--- config.mk ---
export PLATFORM = ihp-sg13g2
export DESIGN_NAME = sram_oq_write_ctrl
export DESIGN_NICKNAME = d
export VERILOG_FILES = /design/src/rtl/sram_oq_write_ctrl.sv
export SDC_FILE = /design/constraint.sdc
export NUM_CORES = 1
export LEC_CHECK = 0
export ABC_AREA = 1
export BUFFER_PORTS_ARGS = -buffer_cell sg13g2_buf_1
export CORE_AREA = 18 18 289 292
export CTS_CLUSTER_SIZE = 8
export DETAILED_ROUTE_END_ITERATION = 12
export DIE_AREA = 0 0 307 310
export PLACE_DENSITY = 0.66
export SKIP_LAST_GASP = 1
export SYNTH_ARGS = -nofsm -noshare
export SYNTH_HDL_FRONTEND = slang
export SYNTH_SLANG_ARGS = --single-unit
--- constraint.sdc ---
create_clock -name aclk -period 7.5 [get_ports aclk]
set_input_delay 0.375 -clock aclk [delete_from_list [all_inputs] [get_ports aclk]]
set_output_delay 0.375 -clock aclk [all_outputs]
set_load 0.02 [all_outputs]
--- src/rtl/sram_oq_write_ctrl.sv ---
// sram_oq_write_ctrl: admits or drops whole packets per queue free space, streams beats to QDR, publishes commit pointers.
// Latency: 1-cycle admission decision on the first beat, then beats pass combinationally to mem_wr_*.
// Backpressure: tready follows mem_wr_ack while writing, 1 while dropping. SRAM_OQ_WR_STATS_EN adds stat counters.
module sram_oq_write_ctrl #(
  parameter int C_S_AXIS_DATA_WIDTH  = 256,
  parameter int C_S_AXIS_TUSER_WIDTH = 128,
  parameter int NUM_QUEUES           = 5,
  parameter int MEM_ADDR_WIDTH       = 19,
  parameter int QUEUE_ADDR_WIDTH     = 16
) (
  input  logic                                         aclk,
  input  logic                                         aresetn,
  input  logic [C_S_AXIS_DATA_WIDTH-1:0]               s_axis_tdata,
  input  logic [C_S_AXIS_DATA_WIDTH/8-1:0]             s_axis_tstrb,
  input  logic [C_S_AXIS_TUSER_WIDTH-1:0]              s_axis_tuser,
  input  logic                                         s_axis_tvalid,
  output logic                                         s_axis_tready,
  input  logic                                         s_axis_tlast,
  output logic                                         mem_wr_req,
  input  logic                                         mem_wr_ack,
  output logic [MEM_ADDR_WIDTH-1:0]                    mem_wr_addr,
  output logic [C_S_AXIS_DATA_WIDTH-1:0]               mem_wr_data,
  output logic [C_S_AXIS_DATA_WIDTH/8-1:0]             mem_wr_strb,
  input  logic [NUM_QUEUES*(QUEUE_ADDR_WIDTH+1)-1:0]   rd_ptr_in,
  output logic [NUM_QUEUES*(QUEUE_ADDR_WIDTH+1)-1:0]   commit_ptr_out,
  output logic [NUM_QUEUES-1:0]                        pkt_committed
`ifdef SRAM_OQ_WR_STATS_EN
  ,
  output logic [31:0]                                  stat_pkt_in,
  output logic [31:0]                                  stat_pkt_drop,
  output logic [31:0]                                  stat_trunc
`endif
);

  localparam int PW      = QUEUE_ADDR_WIDTH + 1;
  localparam int QW      = (NUM_QUEUES > 1) ? $clog2(NUM_QUEUES) : 1;
  localparam int DST_LSB = 24;
  localparam logic [PW-1:0] Q_DEPTH = PW'(1) << QUEUE_ADDR_WIDTH;

  localparam logic [1:0] ST_IDLE  = 2'd0;
  localparam logic [1:0] ST_WRITE = 2'd1;
  localparam logic [1:0] ST_DROP  = 2'd2;

  logic [1:0]            state;
  logic [QW-1:0]         cur_q;
  logic [PW-1:0]         wr_ptr     [NUM_QUEUES];
  logic [PW-1:0]         commit_ptr [NUM_QUEUES];
  logic [PW-1:0]         rd_ptr     [NUM_QUEUES];
  logic [PW-1:0]         free_words [NUM_QUEUES];

  logic [NUM_QUEUES-1:0] dst_onehot;
  logic                  dst_vld;
  logic [QW-1:0]         dst_q;
  logic [16:0]           pkt_words;
  logic                  admit;
  logic                  in_write;
  logic                  trunc;
  logic                  beat_wr;
  logic                  unused_tuser;

  assign dst_onehot   = s_axis_tuser[DST_LSB +: NUM_QUEUES];
  assign pkt_words    = ({1'b0, s_axis_tuser[15:0]} + 17'd31) >> 5;
  assign unused_tuser = ^s_axis_tuser;

  // Free space is recomputed every cycle so read-side progress is seen immediately.
  always_comb begin
    for (int i = 0; i < NUM_QUEUES; i++) begin
      rd_ptr[i]     = rd_ptr_in[i*PW +: PW];
      free_words[i] = Q_DEPTH - (wr_ptr[i] - rd_ptr[i]);
    end
  end

  always_comb begin
    commit_ptr_out = '0;
    for (int i = 0; i < NUM_QUEUES; i++) begin
      commit_ptr_out[i*PW +: PW] = commit_ptr[i];
    end
  end

  always_comb begin
    dst_vld = |dst_onehot;
    dst_q   = '0;
    for (int i = NUM_QUEUES - 1; i >= 0; i--) begin
      if (dst_onehot[i]) dst_q = QW'(i);
    end
  end

  assign admit = dst_vld && (s_axis_tuser[15:0] != 16'd0) &&
                 (32'(pkt_words) <= 32'(free_words[dst_q]));

  // A non-final beat arriving with no room means the packet overran its declared length.
  assign in_write      = (state == ST_WRITE);
  assign trunc         = in_write && s_axis_tvalid && !s_axis_tlast && (free_words[cur_q] == '0);
  assign mem_wr_req    = in_write && s_axis_tvalid && !trunc;
  assign beat_wr       = mem_wr_req && mem_wr_ack;
  assign s_axis_tready = beat_wr || (state == ST_DROP);

  assign mem_wr_addr = (MEM_ADDR_WIDTH'(cur_q) << QUEUE_ADDR_WIDTH) |
                       MEM_ADDR_WIDTH'(wr_ptr[cur_q][QUEUE_ADDR_WIDTH-1:0]);
  assign mem_wr_data = s_axis_tdata;
  assign mem_wr_strb = s_axis_tstrb;

  always_ff @(posedge aclk or negedge aresetn) begin
    if (!aresetn) begin
      state         <= ST_IDLE;
      cur_q         <= '0;
      pkt_committed <= '0;
      for (int i = 0; i < NUM_QUEUES; i++) begin
        wr_ptr[i]     <= '0;
        commit_ptr[i] <= '0;
      end
    end else begin
      pkt_committed <= '0;
      case (state)
        ST_IDLE: begin
          if (s_axis_tvalid) begin
            cur_q <= dst_q;
            state <= admit ? ST_WRITE : ST_DROP;
          end
        end
        ST_WRITE: begin
          if (trunc) begin
            wr_ptr[cur_q] <= commit_ptr[cur_q];
            state         <= ST_DROP;
          end else if (beat_wr) begin
            wr_ptr[cur_q] <= wr_ptr[cur_q] + PW'(1);
            if (s_axis_tlast) begin
              commit_ptr[cur_q]    <= wr_ptr[cur_q] + PW'(1);
              pkt_committed[cur_q] <= 1'b1;
              state                <= ST_IDLE;
            end
          end
        end
        ST_DROP: begin
          if (s_axis_tvalid && s_axis_tlast) state <= ST_IDLE;
        end
        default: state <= ST_IDLE;
      endcase
    end
  end

`ifdef SRAM_OQ_WR_STATS_EN
  function automatic logic [31:0] sat_inc(input logic [31:0] v);
    return (v == 32'hFFFF_FFFF) ? v : v + 32'd1;
  endfunction

  always_ff @(posedge aclk or negedge aresetn) begin
    if (!aresetn) begin
      stat_pkt_in   <= '0;
      stat_pkt_drop <= '0;
      stat_trunc    <= '0;
    end else begin
      if ((state == ST_IDLE) && s_axis_tvalid) stat_pkt_in <= sat_inc(stat_pkt_in);
      if (((state == ST_IDLE) && s_axis_tvalid && !admit) || trunc) stat_pkt_drop <= sat_inc(stat_pkt_drop);
      if (trunc) stat_trunc <= sat_inc(stat_trunc);
    end
  end
`endif

endmodule

--- ihp-sg13g2_excerpts/config.mk ---
# Excerpt of ihp-sg13g2/config.mk
# The design's config.mk overrides what is set with ?=.
export DONT_USE_CELLS += \
sg13g2_lgcp_1 \
sg13g2_sighold \
sg13g2_slgcp_1 \
sg13g2_dfrbp_2
export MIN_ROUTING_LAYER    ?= Metal2
export MAX_ROUTING_LAYER    ?= Metal5
--- ihp-sg13g2_excerpts/tech.lef ---
# Excerpt of ihp-sg13g2/lef/sg13g2_tech.lef
LAYER Metal1
  TYPE ROUTING ;
  DIRECTION HORIZONTAL ;
  PITCH 0.42 ;
  WIDTH 0.16 ;
END Metal1
LAYER Metal2
  TYPE ROUTING ;
  DIRECTION VERTICAL ;
  PITCH 0.48 ;
  WIDTH 0.20 ;
END Metal2
LAYER Metal3
  TYPE ROUTING ;
  DIRECTION HORIZONTAL ;
  PITCH 0.42 ;
  WIDTH 0.20 ;
END Metal3
LAYER Metal4
  TYPE ROUTING ;
  DIRECTION VERTICAL ;
  PITCH 0.48 ;
  WIDTH 0.20 ;
END Metal4
LAYER Metal5
  TYPE ROUTING ;
  DIRECTION HORIZONTAL ;
  PITCH 0.42 ;
  WIDTH 0.20 ;
END Metal5
# Excerpt of ihp-sg13g2/lef/sg13g2_stdcell.lef
SITE CoreSite
  CLASS CORE ;
  SIZE 0.48 BY 3.78 ;
END CoreSite
--- ihp-sg13g2_excerpts/setRC.tcl ---
# Excerpt of ihp-sg13g2/setRC.tcl
# kohm/um and pF/um, for estimates until the routed wires are extracted.
set_layer_rc -layer Metal2 -resistance 2.53519E-03 -capacitance 1.69121E-04
set_layer_rc -layer Metal3 -resistance 1.54329E-03 -capacitance 1.82832E-04
set_layer_rc -layer Metal4 -resistance 6.31424E-04 -capacitance 1.66454E-04
set_layer_rc -layer Metal5 -resistance 6.84051E-04 -capacitance 8.57431E-05
set_wire_rc -signal -resistance 2.07259E-03 -capacitance 1.73072E-04
set_wire_rc -clock -resistance 2.48603E-03 -capacitance 1.44812E-04
--- ihp-sg13g2_excerpts/cells.lib ---
/* An excerpt, not the whole library; the values are those that the flow read. Cells: for some kinds
   of gate, the type with the most total area after synthesis of run 1. It also covers part of the
   worst setup path after synthesis of run 1. Delay tables are given for some arcs of that path.
   Further tables are examples, with their first few index points only. Everything else is left out.
   */
/* ihp-sg13g2/lib/sg13g2_stdcell_typ_1p20V_25C.lib */
library (sg13g2_stdcell_typ_1p20V_25C) {
  delay_model : table_lookup;
  capacitive_load_unit (1,pf);
  leakage_power_unit : "1pW";
  time_unit : "1ns";
  voltage_unit : "1V";
  input_threshold_pct_fall : 50;
  input_threshold_pct_rise : 50;
  nom_temperature : 25;
  nom_voltage : 1.2;
  output_threshold_pct_fall : 50;
  output_threshold_pct_rise : 50;
  slew_lower_threshold_pct_fall : 20;
  slew_lower_threshold_pct_rise : 20;
  slew_upper_threshold_pct_fall : 80;
  slew_upper_threshold_pct_rise : 80;
  operating_conditions (sg13g2_stdcell_typ_1p20V_25C) {
    process : 1;
    temperature : 25;
    voltage : 1.2;
  }
  lu_table_template (TIMING_DELAY_7x7ds1) {
    variable_1 : input_net_transition;
    variable_2 : total_output_net_capacitance;
  }
  power_lut_template (passive_POWER_7x1ds1) {
    variable_1 : input_transition_time;
  }
  cell (sg13g2_buf_1) {
    area : 7.2576;
    cell_leakage_power : 110.317;
    pin (X) {
      direction : "output";
      function : "A";
    }
    pin (A) {
      direction : "input";
      capacitance : 0.00226339;
      rise_capacitance : 0.00229273;
      fall_capacitance : 0.00223405;
    }
  }
  cell (sg13g2_dfrbpq_1) {
    area : 48.9888;
    cell_leakage_power : 510.516;
    pin (Q) {
      direction : "output";
      function : "IQ";
    }
    pin (CLK) {
      direction : "input";
      capacitance : 0.00276968;
      rise_capacitance : 0.00296935;
      fall_capacitance : 0.00253673;
      internal_power () {
        rise_power (passive_POWER_7x1ds1) {
          index_1 ("0.0186, 0.0966, 0.174");
          values ( \
            "0.0110468, 0.0106605, 0.0106869" \
          );
        }
      }
    }
    pin (D) {
      direction : "input";
      capacitance : 0.00141962;
      rise_capacitance : 0.00140953;
      fall_capacitance : 0.00142972;
    }
    pin (RESET_B) {
      direction : "input";
      capacitance : 0.00508666;
      rise_capacitance : 0.00509659;
      fall_capacitance : 0.00507838;
    }
    ff (IQ,IQN) {
      clear : "RESET_B'";
      clocked_on : "CLK";
      next_state : "D";
    }
  }
  cell (sg13g2_nand2_1) {
    area : 7.2576;
    cell_leakage_power : 81.2456;
    pin (Y) {
      direction : "output";
      function : "!(A*B)";
    }
    pin (A) {
      direction : "input";
      capacitance : 0.00288593;
      rise_capacitance : 0.00292764;
      fall_capacitance : 0.00284422;
    }
    pin (B) {
      direction : "input";
      capacitance : 0.00297812;
      rise_capacitance : 0.00309603;
      fall_capacitance : 0.0028602;
    }
  }
  cell (sg13g2_nand3_1) {
    area : 9.072;
    pin (Y) {
      direction : "output";
      function : "!(A*B*C)";
      timing () {
        related_pin : "A";
        timing_sense : negative_unate;
        timing_type : combinational;
        cell_fall (TIMING_DELAY_7x7ds1) {
          index_1 ("0.0186, 0.0966, 0.174, 0.3294, 0.6408, 1.263, 2.5074");
          index_2 ("0.001, 0.0234, 0.039, 0.0648, 0.108, 0.18, 0.3");
          values ( \
            "0.0439296, 0.180243, 0.273306, 0.426913, 0.684112, 1.11264, 1.82685", \
            "0.0694206, 0.217081, 0.310674, 0.464647, 0.722055, 1.15111, 1.86538", \
            "0.0856332, 0.252329, 0.347774, 0.502035, 0.759518, 1.18809, 1.90242", \
            "0.108146, 0.311207, 0.416124, 0.575859, 0.834069, 1.2623, 1.97746", \
            "0.140848, 0.401689, 0.527262, 0.708536, 0.98259, 1.41476, 2.12781", \
            "0.187646, 0.531913, 0.692326, 0.915855, 1.23504, 1.70455, 2.43509", \
            "0.254861, 0.712685, 0.926169, 1.21319, 1.61689, 2.17871, 2.99382" \
          );
        }
      }
    }
    pin (A) {
      direction : "input";
      capacitance : 0.00287977;
      rise_capacitance : 0.00291574;
      fall_capacitance : 0.0028438;
    }
    pin (B) {
      direction : "input";
      capacitance : 0.00300949;
      rise_capacitance : 0.00311491;
      fall_capacitance : 0.00290407;
    }
    pin (C) {
      direction : "input";
      capacitance : 0.00297917;
      rise_capacitance : 0.00310025;
      fall_capacitance : 0.00285809;
    }
  }
  cell (sg13g2_nor2_2) {
    area : 10.8864;
    pin (Y) {
      direction : "output";
      function : "!(A+B)";
      timing () {
        related_pin : "B";
        timing_sense : negative_unate;
        timing_type : combinational;
        cell_rise (TIMING_DELAY_7x7ds1) {
          index_1 ("0.0186, 0.0966, 0.174, 0.3294, 0.6408, 1.263, 2.5074");
          index_2 ("0.001, 0.0234, 0.039, 0.0648, 0.108, 0.18, 0.3");
          values ( \
            "0.0310609, 0.0993172, 0.144975, 0.219761, 0.344584, 0.552478, 0.899323", \
            "0.0515849, 0.133242, 0.179925, 0.255235, 0.380412, 0.588677, 0.935714", \
            "0.062146, 0.161613, 0.212425, 0.289809, 0.415365, 0.623506, 0.970105", \
            "0.0767924, 0.204997, 0.266687, 0.354271, 0.486423, 0.696637, 1.04305", \
            "0.0960221, 0.26652, 0.346924, 0.456857, 0.612191, 0.839146, 1.19266", \
            "0.121341, 0.34647, 0.454533, 0.599503, 0.797765, 1.07213, 1.46405", \
            "0.153764, 0.45101, 0.594452, 0.790402, 1.05603, 1.41106, 1.90204" \
          );
        }
      }
    }
    pin (A) {
      direction : "input";
      capacitance : 0.00580332;
      rise_capacitance : 0.0057576;
      fall_capacitance : 0.00584904;
    }
    pin (B) {
      direction : "input";
      capacitance : 0.00560432;
      rise_capacitance : 0.00575112;
      fall_capacitance : 0.00545751;
    }
  }
  cell (sg13g2_o21ai_1) {
    area : 9.072;
    pin (Y) {
      direction : "output";
      function : "!((A1+A2)*B1)";
      timing () {
        related_pin : "A1";
        timing_sense : negative_unate;
        timing_type : combinational;
        cell_rise (TIMING_DELAY_7x7ds1) {
          index_1 ("0.0186, 0.0966, 0.174, 0.3294, 0.6408, 1.263, 2.5074");
          index_2 ("0.001, 0.0234, 0.039, 0.0648, 0.108, 0.18, 0.3");
          values ( \
            "0.0668415, 0.223627, 0.330984, 0.508018, 0.804765, 1.29807, 2.12143", \
            "0.0953483, 0.256032, 0.363672, 0.540956, 0.837477, 1.33134, 2.15476", \
            "0.113884, 0.283765, 0.391799, 0.569293, 0.86581, 1.36012, 2.18272", \
            "0.14018, 0.334521, 0.447091, 0.626565, 0.923634, 1.41808, 2.24234", \
            "0.177062, 0.419033, 0.545726, 0.737104, 1.04045, 1.5361, 2.35958", \
            "0.230108, 0.545586, 0.69841, 0.92049, 1.25197, 1.76604, 2.59242", \
            "0.311662, 0.729801, 0.929623, 1.20332, 1.59581, 2.17108, 3.04503" \
          );
        }
      }
    }
    pin (A1) {
      direction : "input";
      capacitance : 0.00337155;
      rise_capacitance : 0.00346418;
      fall_capacitance : 0.00327892;
    }
    pin (A2) {
      direction : "input";
      capacitance : 0.0033406;
      rise_capacitance : 0.00352754;
      fall_capacitance : 0.00315366;
    }
    pin (B1) {
      direction : "input";
      capacitance : 0.00320963;
      rise_capacitance : 0.00329962;
      fall_capacitance : 0.00311964;
    }
  }
  cell (sg13g2_xnor2_1) {
    area : 14.5152;
    cell_leakage_power : 194.767;
    pin (Y) {
      direction : "output";
      function : "!(A^B)";
    }
    pin (A) {
      direction : "input";
      capacitance : 0.00562179;
      rise_capacitance : 0.00565498;
      fall_capacitance : 0.0055886;
    }
    pin (B) {
      direction : "input";
      capacitance : 0.00508831;
      rise_capacitance : 0.00510961;
      fall_capacitance : 0.00506701;
    }
  }
}
# [Cells and area after synthesis of run 1, for the excerpt's cell types]
[synth_cells_by_type] cell="dfrbpq_1" n=180 total_area_um2=8818.0
[synth_cells_by_type] cell="buf_1" n=331 total_area_um2=2402.3
[synth_cells_by_type] cell="xnor2_1" n=159 total_area_um2=2307.9
[synth_cells_by_type] cell="nand2_1" n=312 total_area_um2=2264.4
[synth_cells_by_type] cell="o21ai_1" n=141 total_area_um2=1279.2
[synth_cells_by_type] cell="nand3_1" n=106 total_area_um2=961.6
[synth_cells_by_type] cell="nor2_2" n=11 total_area_um2=119.8
[synth_cells_by_type] cell="types not in the excerpt (28)" n=990 total_area_um2=10398.3
[synth_cells_by_type] cell="total" n=2230 total_area_um2=28551.4

# [Slew, load and delay along the worst setup path after synthesis of run 1]
# No wires, ideal clock.
[synth_launch] path_type="input -> output" port_arrival_ns=0.3750
[synth_path_arcs] cell="xnor2_1" pins="A -> Y" edge_in_out="fall -> rise" input_transition_ns=0.0000 fanout=2 output_load_pF=0.0080 cell_delay_ns=0.0885 out_arrival_ns=0.4635
[synth_path_arcs] cell="nand2_2" pins="A -> Y" edge_in_out="rise -> fall" input_transition_ns=0.1014 fanout=4 output_load_pF=0.0150 cell_delay_ns=0.0869 out_arrival_ns=0.5504
[synth_path_arcs] cell="o21ai_1" pins="A1 -> Y" edge_in_out="fall -> rise" input_transition_ns=0.0690 fanout=3 output_load_pF=0.0111 cell_delay_ns=0.1571 out_arrival_ns=0.7075
[synth_path_arcs] cell="nand2_2" pins="A -> Y" edge_in_out="rise -> fall" input_transition_ns=0.1465 fanout=1 output_load_pF=0.0055 cell_delay_ns=0.0697 out_arrival_ns=0.7772
[synth_path_arcs] cell="nand2_2" pins="A -> Y" edge_in_out="fall -> rise" input_transition_ns=0.0507 fanout=3 output_load_pF=0.0110 cell_delay_ns=0.0446 out_arrival_ns=0.8218
[synth_path_arcs] cell="nand3_1" pins="A -> Y" edge_in_out="rise -> fall" input_transition_ns=0.0426 fanout=1 output_load_pF=0.0055 cell_delay_ns=0.0798 out_arrival_ns=0.9017
[synth_path_arcs] cell="nand2_2" pins="A -> Y" edge_in_out="fall -> rise" input_transition_ns=0.0814 fanout=2 output_load_pF=0.0080 cell_delay_ns=0.0485 out_arrival_ns=0.9502
[synth_path_arcs] cell="nand3_1" pins="A -> Y" edge_in_out="rise -> fall" input_transition_ns=0.0385 fanout=1 output_load_pF=0.0055 cell_delay_ns=0.0784 out_arrival_ns=1.0286
[synth_path_arcs] cell="nand2_2" pins="A -> Y" edge_in_out="fall -> rise" input_transition_ns=0.0827 fanout=2 output_load_pF=0.0080 cell_delay_ns=0.0489 out_arrival_ns=1.0775
[synth_path_arcs] cell="nand3_1" pins="A -> Y" edge_in_out="rise -> fall" input_transition_ns=0.0388 fanout=1 output_load_pF=0.0055 cell_delay_ns=0.0785 out_arrival_ns=1.1560
[synth_path_arcs] cell="nand2_2" pins="A -> Y" edge_in_out="fall -> rise" input_transition_ns=0.0770 fanout=2 output_load_pF=0.0080 cell_delay_ns=0.0472 out_arrival_ns=1.2032
[synth_path_arcs] cell="nand3_1" pins="A -> Y" edge_in_out="rise -> fall" input_transition_ns=0.0377 fanout=1 output_load_pF=0.0055 cell_delay_ns=0.0781 out_arrival_ns=1.2813
[synth_path_arcs] cell="(+2 left out)"
[synth_path_arcs] cell="nand2_2" pins="A -> Y" edge_in_out="fall -> rise" input_transition_ns=0.0352 fanout=2 output_load_pF=0.0080 cell_delay_ns=0.0353 out_arrival_ns=1.4143
[synth_path_arcs] cell="nand3_1" pins="A -> Y" edge_in_out="rise -> fall" input_transition_ns=0.0380 fanout=2 output_load_pF=0.0057 cell_delay_ns=0.0794 out_arrival_ns=1.4937
[synth_path_arcs] cell="nand3_1" pins="A -> Y" edge_in_out="fall -> rise" input_transition_ns=0.0796 fanout=1 output_load_pF=0.0060 cell_delay_ns=0.0616 out_arrival_ns=1.5553
[synth_path_arcs] cell="nand2_2" pins="B -> Y" edge_in_out="rise -> fall" input_transition_ns=0.0513 fanout=2 output_load_pF=0.0083 cell_delay_ns=0.0603 out_arrival_ns=1.6156
[synth_path_arcs] cell="nand2_2" pins="B -> Y" edge_in_out="fall -> rise" input_transition_ns=0.0410 fanout=1 output_load_pF=0.0057 cell_delay_ns=0.0388 out_arrival_ns=1.6544
[synth_path_arcs] cell="nand2_2" pins="A -> Y" edge_in_out="rise -> fall" input_transition_ns=0.0292 fanout=1 output_load_pF=0.0055 cell_delay_ns=0.0407 out_arrival_ns=1.6951
[synth_path_arcs] cell="nor2_2" pins="B -> Y" edge_in_out="fall -> rise" input_transition_ns=0.0388 fanout=1 output_load_pF=0.0058 cell_delay_ns=0.0516 out_arrival_ns=1.7467
[synth_path_arcs] cell="nor2_2" pins="B -> Y" edge_in_out="rise -> fall" input_transition_ns=0.0453 fanout=1 output_load_pF=0.0055 cell_delay_ns=0.0332 out_arrival_ns=1.7799
[synth_path_arcs] cell="nand2_2" pins="A -> Y" edge_in_out="fall -> rise" input_transition_ns=0.0250 fanout=4 output_load_pF=0.0318 cell_delay_ns=0.0678 out_arrival_ns=1.8477
[synth_path_arcs] cell="nand2_1" pins="A -> Y" edge_in_out="rise -> fall" input_transition_ns=0.0802 fanout=3 output_load_pF=0.0079 cell_delay_ns=0.0816 out_arrival_ns=1.9293
[synth_path_arcs] cell="nor2_1" pins="B -> Y" edge_in_out="fall -> rise" input_transition_ns=0.0662 fanout=2 output_load_pF=0.0227 cell_delay_ns=0.1851 out_arrival_ns=2.1145
[synth_path_arcs] cell="a21o_1" pins="A1 -> X" edge_in_out="rise -> rise" input_transition_ns=0.2033 fanout=1 output_load_pF=0.0200 cell_delay_ns=0.2104 out_arrival_ns=2.3248
[synth_path_end] arrival_time_ns=2.3248 required_time_ns=7.1250 path_slack_ns=4.8002

==> results.yml, run 1 <==
place:
  place_inst: 2175
  place_area_um2: 26900
  port_buffers: 221
  hpwl_um: 78800
  place_congestion: 0.596
grt:
  grt_pass1_wl_um: 123000
  grt_pass1_vias: 14298
  grtUsageTotal: 0.119
  gr-total-overflow: 0
  antenna_found_initial: 3
  grt_max_degree: 17
final_layout:
  drive_gt1_frac: 0.100
  diodes: 0
  layout.nets: 2732
  multi_input_area_um2: 14800
  seq_area_um2: 8820
  area_growth_pct: -0.464
  stdcell_count: 2236
  fin_area_um2: 28400
  num-fill-cells: 4795
clock_network:
  htree_levels: 5
  clk_latency_ps: 380
  clock_path_buffers: 3
  cts.clk_slew.worst_paths_ps: 30
  cts-root-buf: "buf_8"
  postCtsSetupRepairBufs: 0
  cts_hold_buffers: 0
  numCtsBuffers: 49
  cts_resized: 0
  cts.sinks: 180
  cts_tree: "done"
worst_setup_path:
  timing.critical_path.required_ps: 7740
  critPathMaxFanout: 8
  reg2reg_slack_ps: 3670
  timing.rr.end: "wr_ptr[53]"
  cp-startpoint: "wr_ptr[35]"
  slowest_stage: "dfrbpq_1"
  critPathKind: "reg -> reg"
  worstRegToRegCells: 32
  crit-reg2reg-launch: "wr_ptr[35]"
  worstPathArrival_ps: 4070
  cp-end-kind: "flip-flop"
  cp_common_cell: "nand2_2"
  max_stage_delay_ps: 240
  cp-start-kind: "flip-flop"
routing:
  wire_per_inst_um: 40.5
  antenna_left: 0
  drt_first_pass_iters: 5
  num_vias: 14622
  vias_per_cell: 6.54
  drt_iter0_drc: 1149
  totalWireLength_um: 90500
  drc: 0
yosys:
  synthSimpleGateAreaFrac: 0.280
  avgSynthCellArea_um2: 12.8
  ys_types: 35
  synth_comb_area_leader: "simple AND/OR/NAND/NOR gates"
  ys.warnings.count: 1
  ys_seq_area_frac: 0.309
  yosys.area.top_type: "dfrbpq_1"
  synth-compound-area-share: 0.124
  synthMuxAreaShare: 0
  synthXorXnorAreaFrac: 0.115
  syn_nets: 2736
  synth_top_area_frac: 0.309
  syn-cell-area_um2: 28600
  synthTopCellsByArea: "dfrbpq_1 (31%), buf_1 (8.4%), xnor2_1 (8.1%), nand2_1 (7.9%), nand2_2 (4.8%)"
  synth-main-ff-cell: "dfrbpq_1"
  postSynthCellCount: 2230
  yosys_register_bits: 180
status:
  violations: "max-fanout violations"
  status: "complete, but fails checks"
floorplan:
  taps: 0
  die_w_um: 307
  rows: 72
  die_h_um: 310
  start_util: 0.388
  pin_count: 905
  die_area_um2: 95200
  core_um2: 73700
job:
  maxCapViolCount: 0
min_path:
  min_from: "s_axis_tvalid"
  whs_path_depth: 3
  min-delay-path-class: "in -> reg"
  worstHoldEndpoint: "cur_q[1]"
timing:
  tightest_slew_ps: 444
  slew_violations: 0
  fmax_ghz: 0.261
  clock_skew_ps: 9.47
  hold_ws_ps: 245
  relSlewSlack: 0.823
  setup_viol: 0
  drv_fanout: 1
  fin_crit_sh: 0.511
  fin_setup_tns_ps: 0
  rsz0062_at_grt: "false"
  min_period_ps: 3830
  finalHoldViolCount: 0
power:
  power.leakage_nw: 2950
  power.density_nw_per_um2: 221
  p_total_mw: 6.28
  p_switching_mw: 2.69
  p_int_mw: 3.58
  p_clk_frac: 0.153
  pwr-share-comb: 0.494
  netSwitchingFraction: 0.429
  seqPwrFrac: 0.353
  vdd_ir_drop_max_v: 0.00779
## layer usage
layer | global-route usage | vias to the layer above | wire length, um
Metal4 | 0.0286 | 68 | 7810
Metal3 | 0.187 | 751 | 39900
Metal1 | - | 7024 | -
Metal5 | 0.00487 | - | 1160
Metal2 | 0.266 | 6779 | 41600
## critical path: cells and delay by family (launching register included)
kind / cells / cell delay, ps
simple gates: 20 / 1680
buf+inv: 6 / 930
compound gates: 4 / 600
xor+xnor: 2 / 250
flops: 1 / 240
## Yosys cell counts, types with 7 or more instances
library cell,instances
nor3_1,9
a22oi_1,49
buf_16,18
a21oi_2,17
a21oi_1,146
xnor2_1,159
nand3_1,106
nor2_1,158
nand4_1,26
buf_1,331
or2_1,8
a21o_1,7
xor2_1,67
and2_1,35
nand2b_1,30
inv_2,9
inv_1,118
nor2_2,11
nand2_2,126
dfrbpq_1,180
nor2b_1,91
nor4_1,8
buf_8,35
nand2_1,312
o21ai_1,141
## placed cells by master (no fill, tap or decap)
cell      Yosys  layout
nor3_2        1       1
a21oi_1     146     146
nor3_1        9       9
nand3b_1      3       3
inv_2         9       9
and2_1       35      35
nor2b_2       5       5
xnor2_1     159     159
buf_1       331     339
buf_16       18      16
nand2_1     312     312
and3_1        3       3
a221oi_1      5       5
a21oi_2      17      17
o21ai_1     141     141
inv_4         3       3
dfrbpq_1    180     180
inv_1       118     130
a22oi_1      49      49
nor2b_1      91      91
nor4_1        8       8
nand2_2     126     126
or2_1         8       8
buf_8        35      33
nand2b_1     30      30
nand3_1     106     106
xor2_1       67      67
nor2_2       11      11
nand4_1      26      26
nand2b_2      2       2
nor2_1      158     158
inv_8         1       1
a21o_1        7       7
## cell type report
cell class	instances	area share
Sequential cell	180	0.310
Timing Repair Buffer	339	0.0866
Clock buffer	49	0.0529
Inverter	131	0.0267
Clock inverter	12	0.00230
Multi-Input combinational cell	1525	0.521
## worst max path at each step
| stage | end | slack (ps) | cells after the start |
|---|---|---|---|
| 2_1_floorplan | s_axis_tready | 4800 | 26 |
| 3_3_place_gp | wr_ptr[19] | 3610 | 33 |
| 3_5_place_dp | wr_ptr[53] | 3500 | 33 |
| 4_1_cts | wr_ptr[53] | 3720 | 32 |
| 5_1_grt | wr_ptr[53] | 3310 | 32 |
| 6_report | wr_ptr[53] | 3670 | 32 |
## power groups by stage
stage	Combinational, mW	Clock [mW]	Sequential [mW]
after detailed placement	3.08	0	2.22
after global placement	3.01	0	2.21
after CTS	3.09	0.957	2.22
after global routing	3.42	1.00	2.26
after floorplan	2.31	0	2.16
final	3.10	0.959	2.22
## stage by stage
| stage | utilization | setup slack, ps |
|---|---|---|
| 3_3_place_gp | 0.364 | 3610 |
| 3_5_place_dp | 0.364 | 3500 |
| 2_1_floorplan | - | 4800 |
| 4_1_cts | 0.386 | 3720 |
| 6_report | 0.386 | 3670 |
| 5_1_grt | 0.386 | 3310 |
## logic make-up (layout without fill, tap and decap cells)
| group | after synthesis | after routing |
|---|---|---|
| AO/OA/AOI/OAI | 365 | 365 |
| XOR/XNOR | 226 | 226 |
| AND/OR/NAND/NOR | 934 | 934 |
| flip-flops | 180 | 180 |
| buffers and inverters | 525 | 531 |
## state kept, by name, summed over array words and instances, names as in the netlist
signal          cells
state               2
cur_q               3
wr_ptr             85
pkt_committed       5
commit_ptr_out     85
Note: power is estimated with default switching activity, not from simulation.
==> inputs of run 2 (changes only) <==
Settings changed: ABC_AREA 1 to 0, CORE_AREA 18 18 289 292 to not set, CORE_MARGIN set to 18, CORE_UTILIZATION set to 47, DIE_AREA 0 0 307 310 to not set, PLACE_DENSITY 0.66 to 0.78.
Clock period 7.5 ns to 3.15 ns, I/O delays scaled along.
==> results.yml, run 2 <==
status:
  status: "complete, but fails checks"
  violations: "max-fanout violations"
routing:
  routed-wl-metal4_um: 9650
  drt_first_pass_iters: 8
  routed.top_layer: "Metal5"
  totalWireLength_um: 96500
  antenna_left: 0
  drt_iter0_drc: 1970
  metal2_length_um: 42000
  drc: 0
  vias_per_cell: 7.31
  num_vias: 19709
  wire_per_inst_um: 35.8
  metal3_length_um: 44400
worst_setup_path:
  cp_num_cells: 15
  critPathMaxFanout: 8
  slowest_stage: "a221oi_1"
  critPathKind: "reg -> out"
  max_stage_delay_ps: 390
  cp_cell_sequence: "nand2b_1 > a221oi_1 > or3_1 > a221oi_1 > a21o_1 > and4_1 > nand4_1 > a221oi_1 > a21oi_2 > a221oi_1 > buf_2 > and3_2 > buf_8 > o21ai_1 > buf_2"
  worstPathArrival_ps: 2980
  cp_common_cell: "a221oi_1"
  cp-start-kind: "flip-flop"
  timing.critical_path.required_ps: 2990
  worstRegToRegCells: 18
  path_buf_inv: 3
  crit_family: "compound AO/OA/AOI/OAI gates"
  cp-end-kind: "primary output"
clock_network:
  cts_hold_buffers: 0
  cts-root-buf: "buf_8"
  clk_latency_ps: 380
  cts_tree: "done"
  numCtsBuffers: 49
  htree_levels: 5
  cts.clk_slew.worst_paths_ps: 30
  clock_path_buffers: 3
  cts.sinks: 180
yosys:
  synth_top_area_frac: 0.253
  synth.most_common_cell: "buf_1"
  synthTopCellsByArea: "dfrbpq_1 (25%), buf_1 (10%), o21ai_1 (6.3%), xnor2_1 (4.8%), nand2_1 (4.8%)"
  syn_nets: 3307
  synth_comb_area_leader: "simple AND/OR/NAND/NOR gates"
  syn-cell-area_um2: 34800
  postSynthCellCount: 2801
  avgSynthCellArea_um2: 12.4
  synth_commonest_cells: "buf_1 (480), o21ai_1 (241), nand2_1 (231), dfrbpq_1 (180), inv_1 (139)"
  synth-main-ff-cell: "dfrbpq_1"
  synthXorXnorAreaFrac: 0.0730
  synthMuxAreaShare: 0.0523
  yosys.area.top_type: "dfrbpq_1"
  ys_types: 40
  ys.warnings.count: 1
  synthSimpleGateAreaFrac: 0.263
  synth-compound-area-share: 0.178
  yosys_register_bits: 180
  ys_seq_area_frac: 0.253
grt:
  gr-total-overflow: 0
  antenna_found_initial: 0
  grt_max_degree: 17
  grt_pass1_wl_um: 138000
  grtUsageTotal: 0.128
  grt_pass1_vias: 18414
floorplan:
  rows: 71
  core_um2: 72900
  taps: 0
  pin_count: 905
  die_h_um: 308
  die_w_um: 308
  start_util: 0.477
  die_area_um2: 94900
final_layout:
  fin_area_um2: 34700
  diodes: 0
  layout.nets: 3193
  utilization: 0.475
  area_growth_pct: -0.396
  mostFrequentLayoutCells: "buf_1 (438), o21ai_1 (241), nand2_1 (231)"
  drive_gt1_frac: 0.0478
  layout_commonest_cell: "buf_1"
  num-fill-cells: 4354
power:
  p_total_mw: 14.7
  power.density_nw_per_um2: 425
  power.leakage_nw: 2570
  vdd_ir_drop_max_v: 0.0154
timing:
  slew_violations: 0
  drv_fanout: 1
  relSlewSlack: 0.705
  rsz0062_at_grt: "true"
  fin_setup_tns_ps: 0
  tightest_slew_ps: 741
  fmax_ghz: 0.319
  setup_viol: 0
  fin_crit_sh: 0.997
  finalHoldViolCount: 0
  min_period_ps: 3140
  clock_skew_ps: 12.8
place:
  place_area_um2: 32700
  port_buffers: 221
  place_congestion: 0.566
  hpwl_um: 81500
min_path:
  min-delay-path-class: "in -> async"
job:
  maxCapViolCount: 0
-- run 2: changes by cell type after synthesis, moves of 43 or more --
cell / before / now
buf_2: 5 / 92
o21ai_1: 141 / 241
nand2b_1: 30 / 108
nand2_1: 312 / 231
nor3_1: 9 / 102
a21oi_1: 146 / 98
buf_4: 5 / 56
a22oi_1: 49 / 112
nand2_2: 126 / 2
a221oi_1: 5 / 96
buf_1: 331 / 480
xnor2_1: 159 / 116
nor2_1: 158 / 115
-- run 2: power breakdown --
part	total, mW	internal (mW)	switching [mW]
registers	4.95	4.21	0.733
logic	7.49	2.85	4.64
clock network	2.28	1.52	0.759
-- run 2: what timing repair did --
item | CTS | global route
gates resized for setup | 11 | 20
pin swaps | 9 | 14
setup buffers | 11 | 23
setup endpoints to repair | 2 | 86
endpoints found under the hold margin | 0 | 0
cloned | 0 | 0
-- run 2: area by class of cell --
class	count	area [um^2]	share of cell area
flip-flops and latches	180	8830	0.255
inverters	141	775	0.0224
clock buffers	49	1500	0.0434
repair buffers	477	3690	0.106
clock inverters	12	65.3	0.00188
multi-input cells	1838	19800	0.571
-- run 2: per-stage QoR --
step                instances  hold WS [ps]  worst slack (ps)
floorplan                2801           255               667
global placement         2602           281               127
detailed placement       2602           288             -10.9
CTS                      2674          13.6              41.3
global route             2697          31.9             -80.1
finish                   2697          40.7              10.5
-- run 2: path summary, 6_finish.rpt --
path	from	end	slack (ps)
worst max-delay path	wr_ptr[51]	s_axis_tready	10
worst min-delay path	aresetn	commit_ptr_out[67]	40
worst max register to register	wr_ptr[51]	wr_ptr[74]	20
worst min register to register	commit_ptr_out[51]	commit_ptr_out[51]	300
max in group asynchronous	aresetn	commit_ptr_out[10]	2060
min in group aclk	s_axis_tvalid	state[1]	50
-- run 2: kinds of logic (layout without fill, tap and decap cells) --
group	after synthesis	after routing
AO/OA/AOI/OAI	587	587
XOR/XNOR	175	175
buffers and inverters	783	679
flip-flops	180	180
multiplexers	65	65
AND/OR/NAND/NOR	1011	1011
-- run 2: metal layers --
layer	up-vias	track usage
Metal3	1249	0.212
Metal2	9234	0.282
Metal4	50	0.0248
Metal5	-	0
Metal1	9176	-
==> inputs of run 3 (changes only) <==
Settings changed: REMOVE_ABC_BUFFERS set to 1.
==> results.yml, run 3 (synthesis results as in run 2) <==
status:
  status: "complete, but fails checks"
  violations: "max-fanout violations, negative setup slack"
min_path:
  min-delay-path-class: "in -> reg"
floorplan:
  die_h_um: 308
  die_area_um2: 94900
  pin_count: 905
  taps: 0
  rows: 71
  start_util: 0.477
  core_um2: 72900
  die_w_um: 308
routing:
  drc: 0
  num_vias: 21879
  totalWireLength_um: 180000
  wire_per_inst_um: 65.7
  drt_first_pass_iters: 5
  vias_per_cell: 7.99
  antenna_left: 0
  drt_iter0_drc: 3002
worst_setup_path:
  cp-start-kind: "flip-flop"
  worstPathArrival_ps: 3070
  slowest_stage: "nand3b_1"
  cp-end-kind: "primary output"
  critPathKind: "reg -> out"
  critPathMaxFanout: 5
  max_stage_delay_ps: 280
  cp_cell_sequence: "xor2_1 > or3_1 > o21ai_1 > nand3b_1 > a221oi_1 > or3_1 > mux2_1 > nand3b_1 > nand4_1 > a221oi_1 > and3_2 > buf_8 > o21ai_1 > buf_2"
  path_buf_inv: 2
  crit_family: "simple AND/OR/NAND/NOR gates"
  timing.critical_path.required_ps: 2990
place:
  place_congestion: 0.946
  port_buffers: 221
  place_inst: 2606
  hpwl_um: 161000
timing:
  min_period_ps: 3230
  clock_skew_ps: 9.78
  rsz0062_at_grt: "true"
  drv_fanout: 1
  relSlewSlack: 0.770
  slew_violations: 0
  finalHoldViolCount: 0
  fin_crit_sh: 1.03
  setup_viol: 4
  layout_setup_ws_ps: -79.3
  tightest_slew_ps: 576
  fmax_ghz: 0.310
  hold_ws_ps: 63.4
clock_network:
  clock_path_buffers: 3
  htree_levels: 5
  cts_hold_buffers: 0
  cts-root-buf: "buf_8"
  cts.sinks: 180
  numCtsBuffers: 49
  clk_latency_ps: 380
  cts_tree: "done"
  cts.clk_slew.worst_paths_ps: 30
grt:
  grt_pass1_vias: 18831
  grtUsageTotal: 0.237
  grt_max_degree: 17
  gr-total-overflow: 0
  antenna_found_initial: 0
  grt_pass1_wl_um: 224000
final_layout:
  mostFrequentLayoutCells: "buf_1 (466), o21ai_1 (241), nand2_1 (231)"
  multi_input_area_um2: 19800
  area_growth_pct: 0.490
  stdcell_count: 2738
  num-fill-cells: 4375
  seq_area_um2: 8830
  layout.nets: 3234
  layout_commonest_cell: "buf_1"
  diodes: 0
  utilization: 0.480
  drive_gt1_frac: 0.0519
power:
  vdd_ir_drop_max_v: 0.0151
  power.density_nw_per_um2: 428
  power.leakage_nw: 2550
job:
  maxCapViolCount: 0
==> run 3: area by class of cell <==
| type | count | area share |
|---|---|---|
| clock inverters | 12 | 0.00187 |
| flip-flops and latches | 180 | 0.253 |
| multi-input cells | 1838 | 0.565 |
| clock buffers | 49 | 0.0430 |
| repair buffers | 518 | 0.115 |
| inverters | 141 | 0.0222 |
==> run 3: final timing paths <==
path                                     from            endpoint  slack, ps  depth (start not counted)
max                                 wr_ptr[4]       s_axis_tready        -80                         14
min                             s_axis_tvalid            state[1]         60                          3
max reg2reg                         wr_ptr[4]           wr_ptr[6]        -10                         16
min reg2reg                commit_ptr_out[38]  commit_ptr_out[38]        300                          2
max in group asynchronous             aresetn   commit_ptr_out[2]       1960                          5
min in group asynchronous             aresetn  commit_ptr_out[80]        300                          2
==> run 3: layer usage <==
layer   vias up  global-route usage  wire length [um]
Metal5        -             0.00777              2820
Metal2    10459               0.503             71900
Metal4      138              0.0966             28100
Metal1     9275                   -                 -
Metal3     2007               0.363             77100
==> run 3: what timing repair did <==
item                       4_1_cts  5_1_grt
resized for setup                9       27
pin swaps                       23       33
setup endpoints to repair        2       88
setup buffers                   32       44
==> run 3: report_power, final <==
group	internal (mW)	switching (mW)
combinational	2.91	4.80
sequential	4.21	0.698
clock	1.52	0.806
total	8.64	6.30
==> run 3: worst register-to-register path, delay by kind of cell, from the launching register on <==
family                 cells  stage delay [ps]
flip-flops                 1              250
XOR/XNOR                   1              140
multiplexers               1              190
AND/OR/NAND/NOR            6             1150
buffers and inverters      3              400
AO/OA/AOI/OAI              5              870
==> run 3: stage by stage <==
step,total power [mW],cell area [um^2],worst slack (ps),TNS [ps]
global route,15.5,35000,-136,-403
detailed placement,12.1,32700,19.2,0
finish,14.9,35000,-79.3,-150
global placement,11.9,32700,104,0
CTS,14.4,34600,6.42,0
floorplan,9.60,29300,-1280,-86190
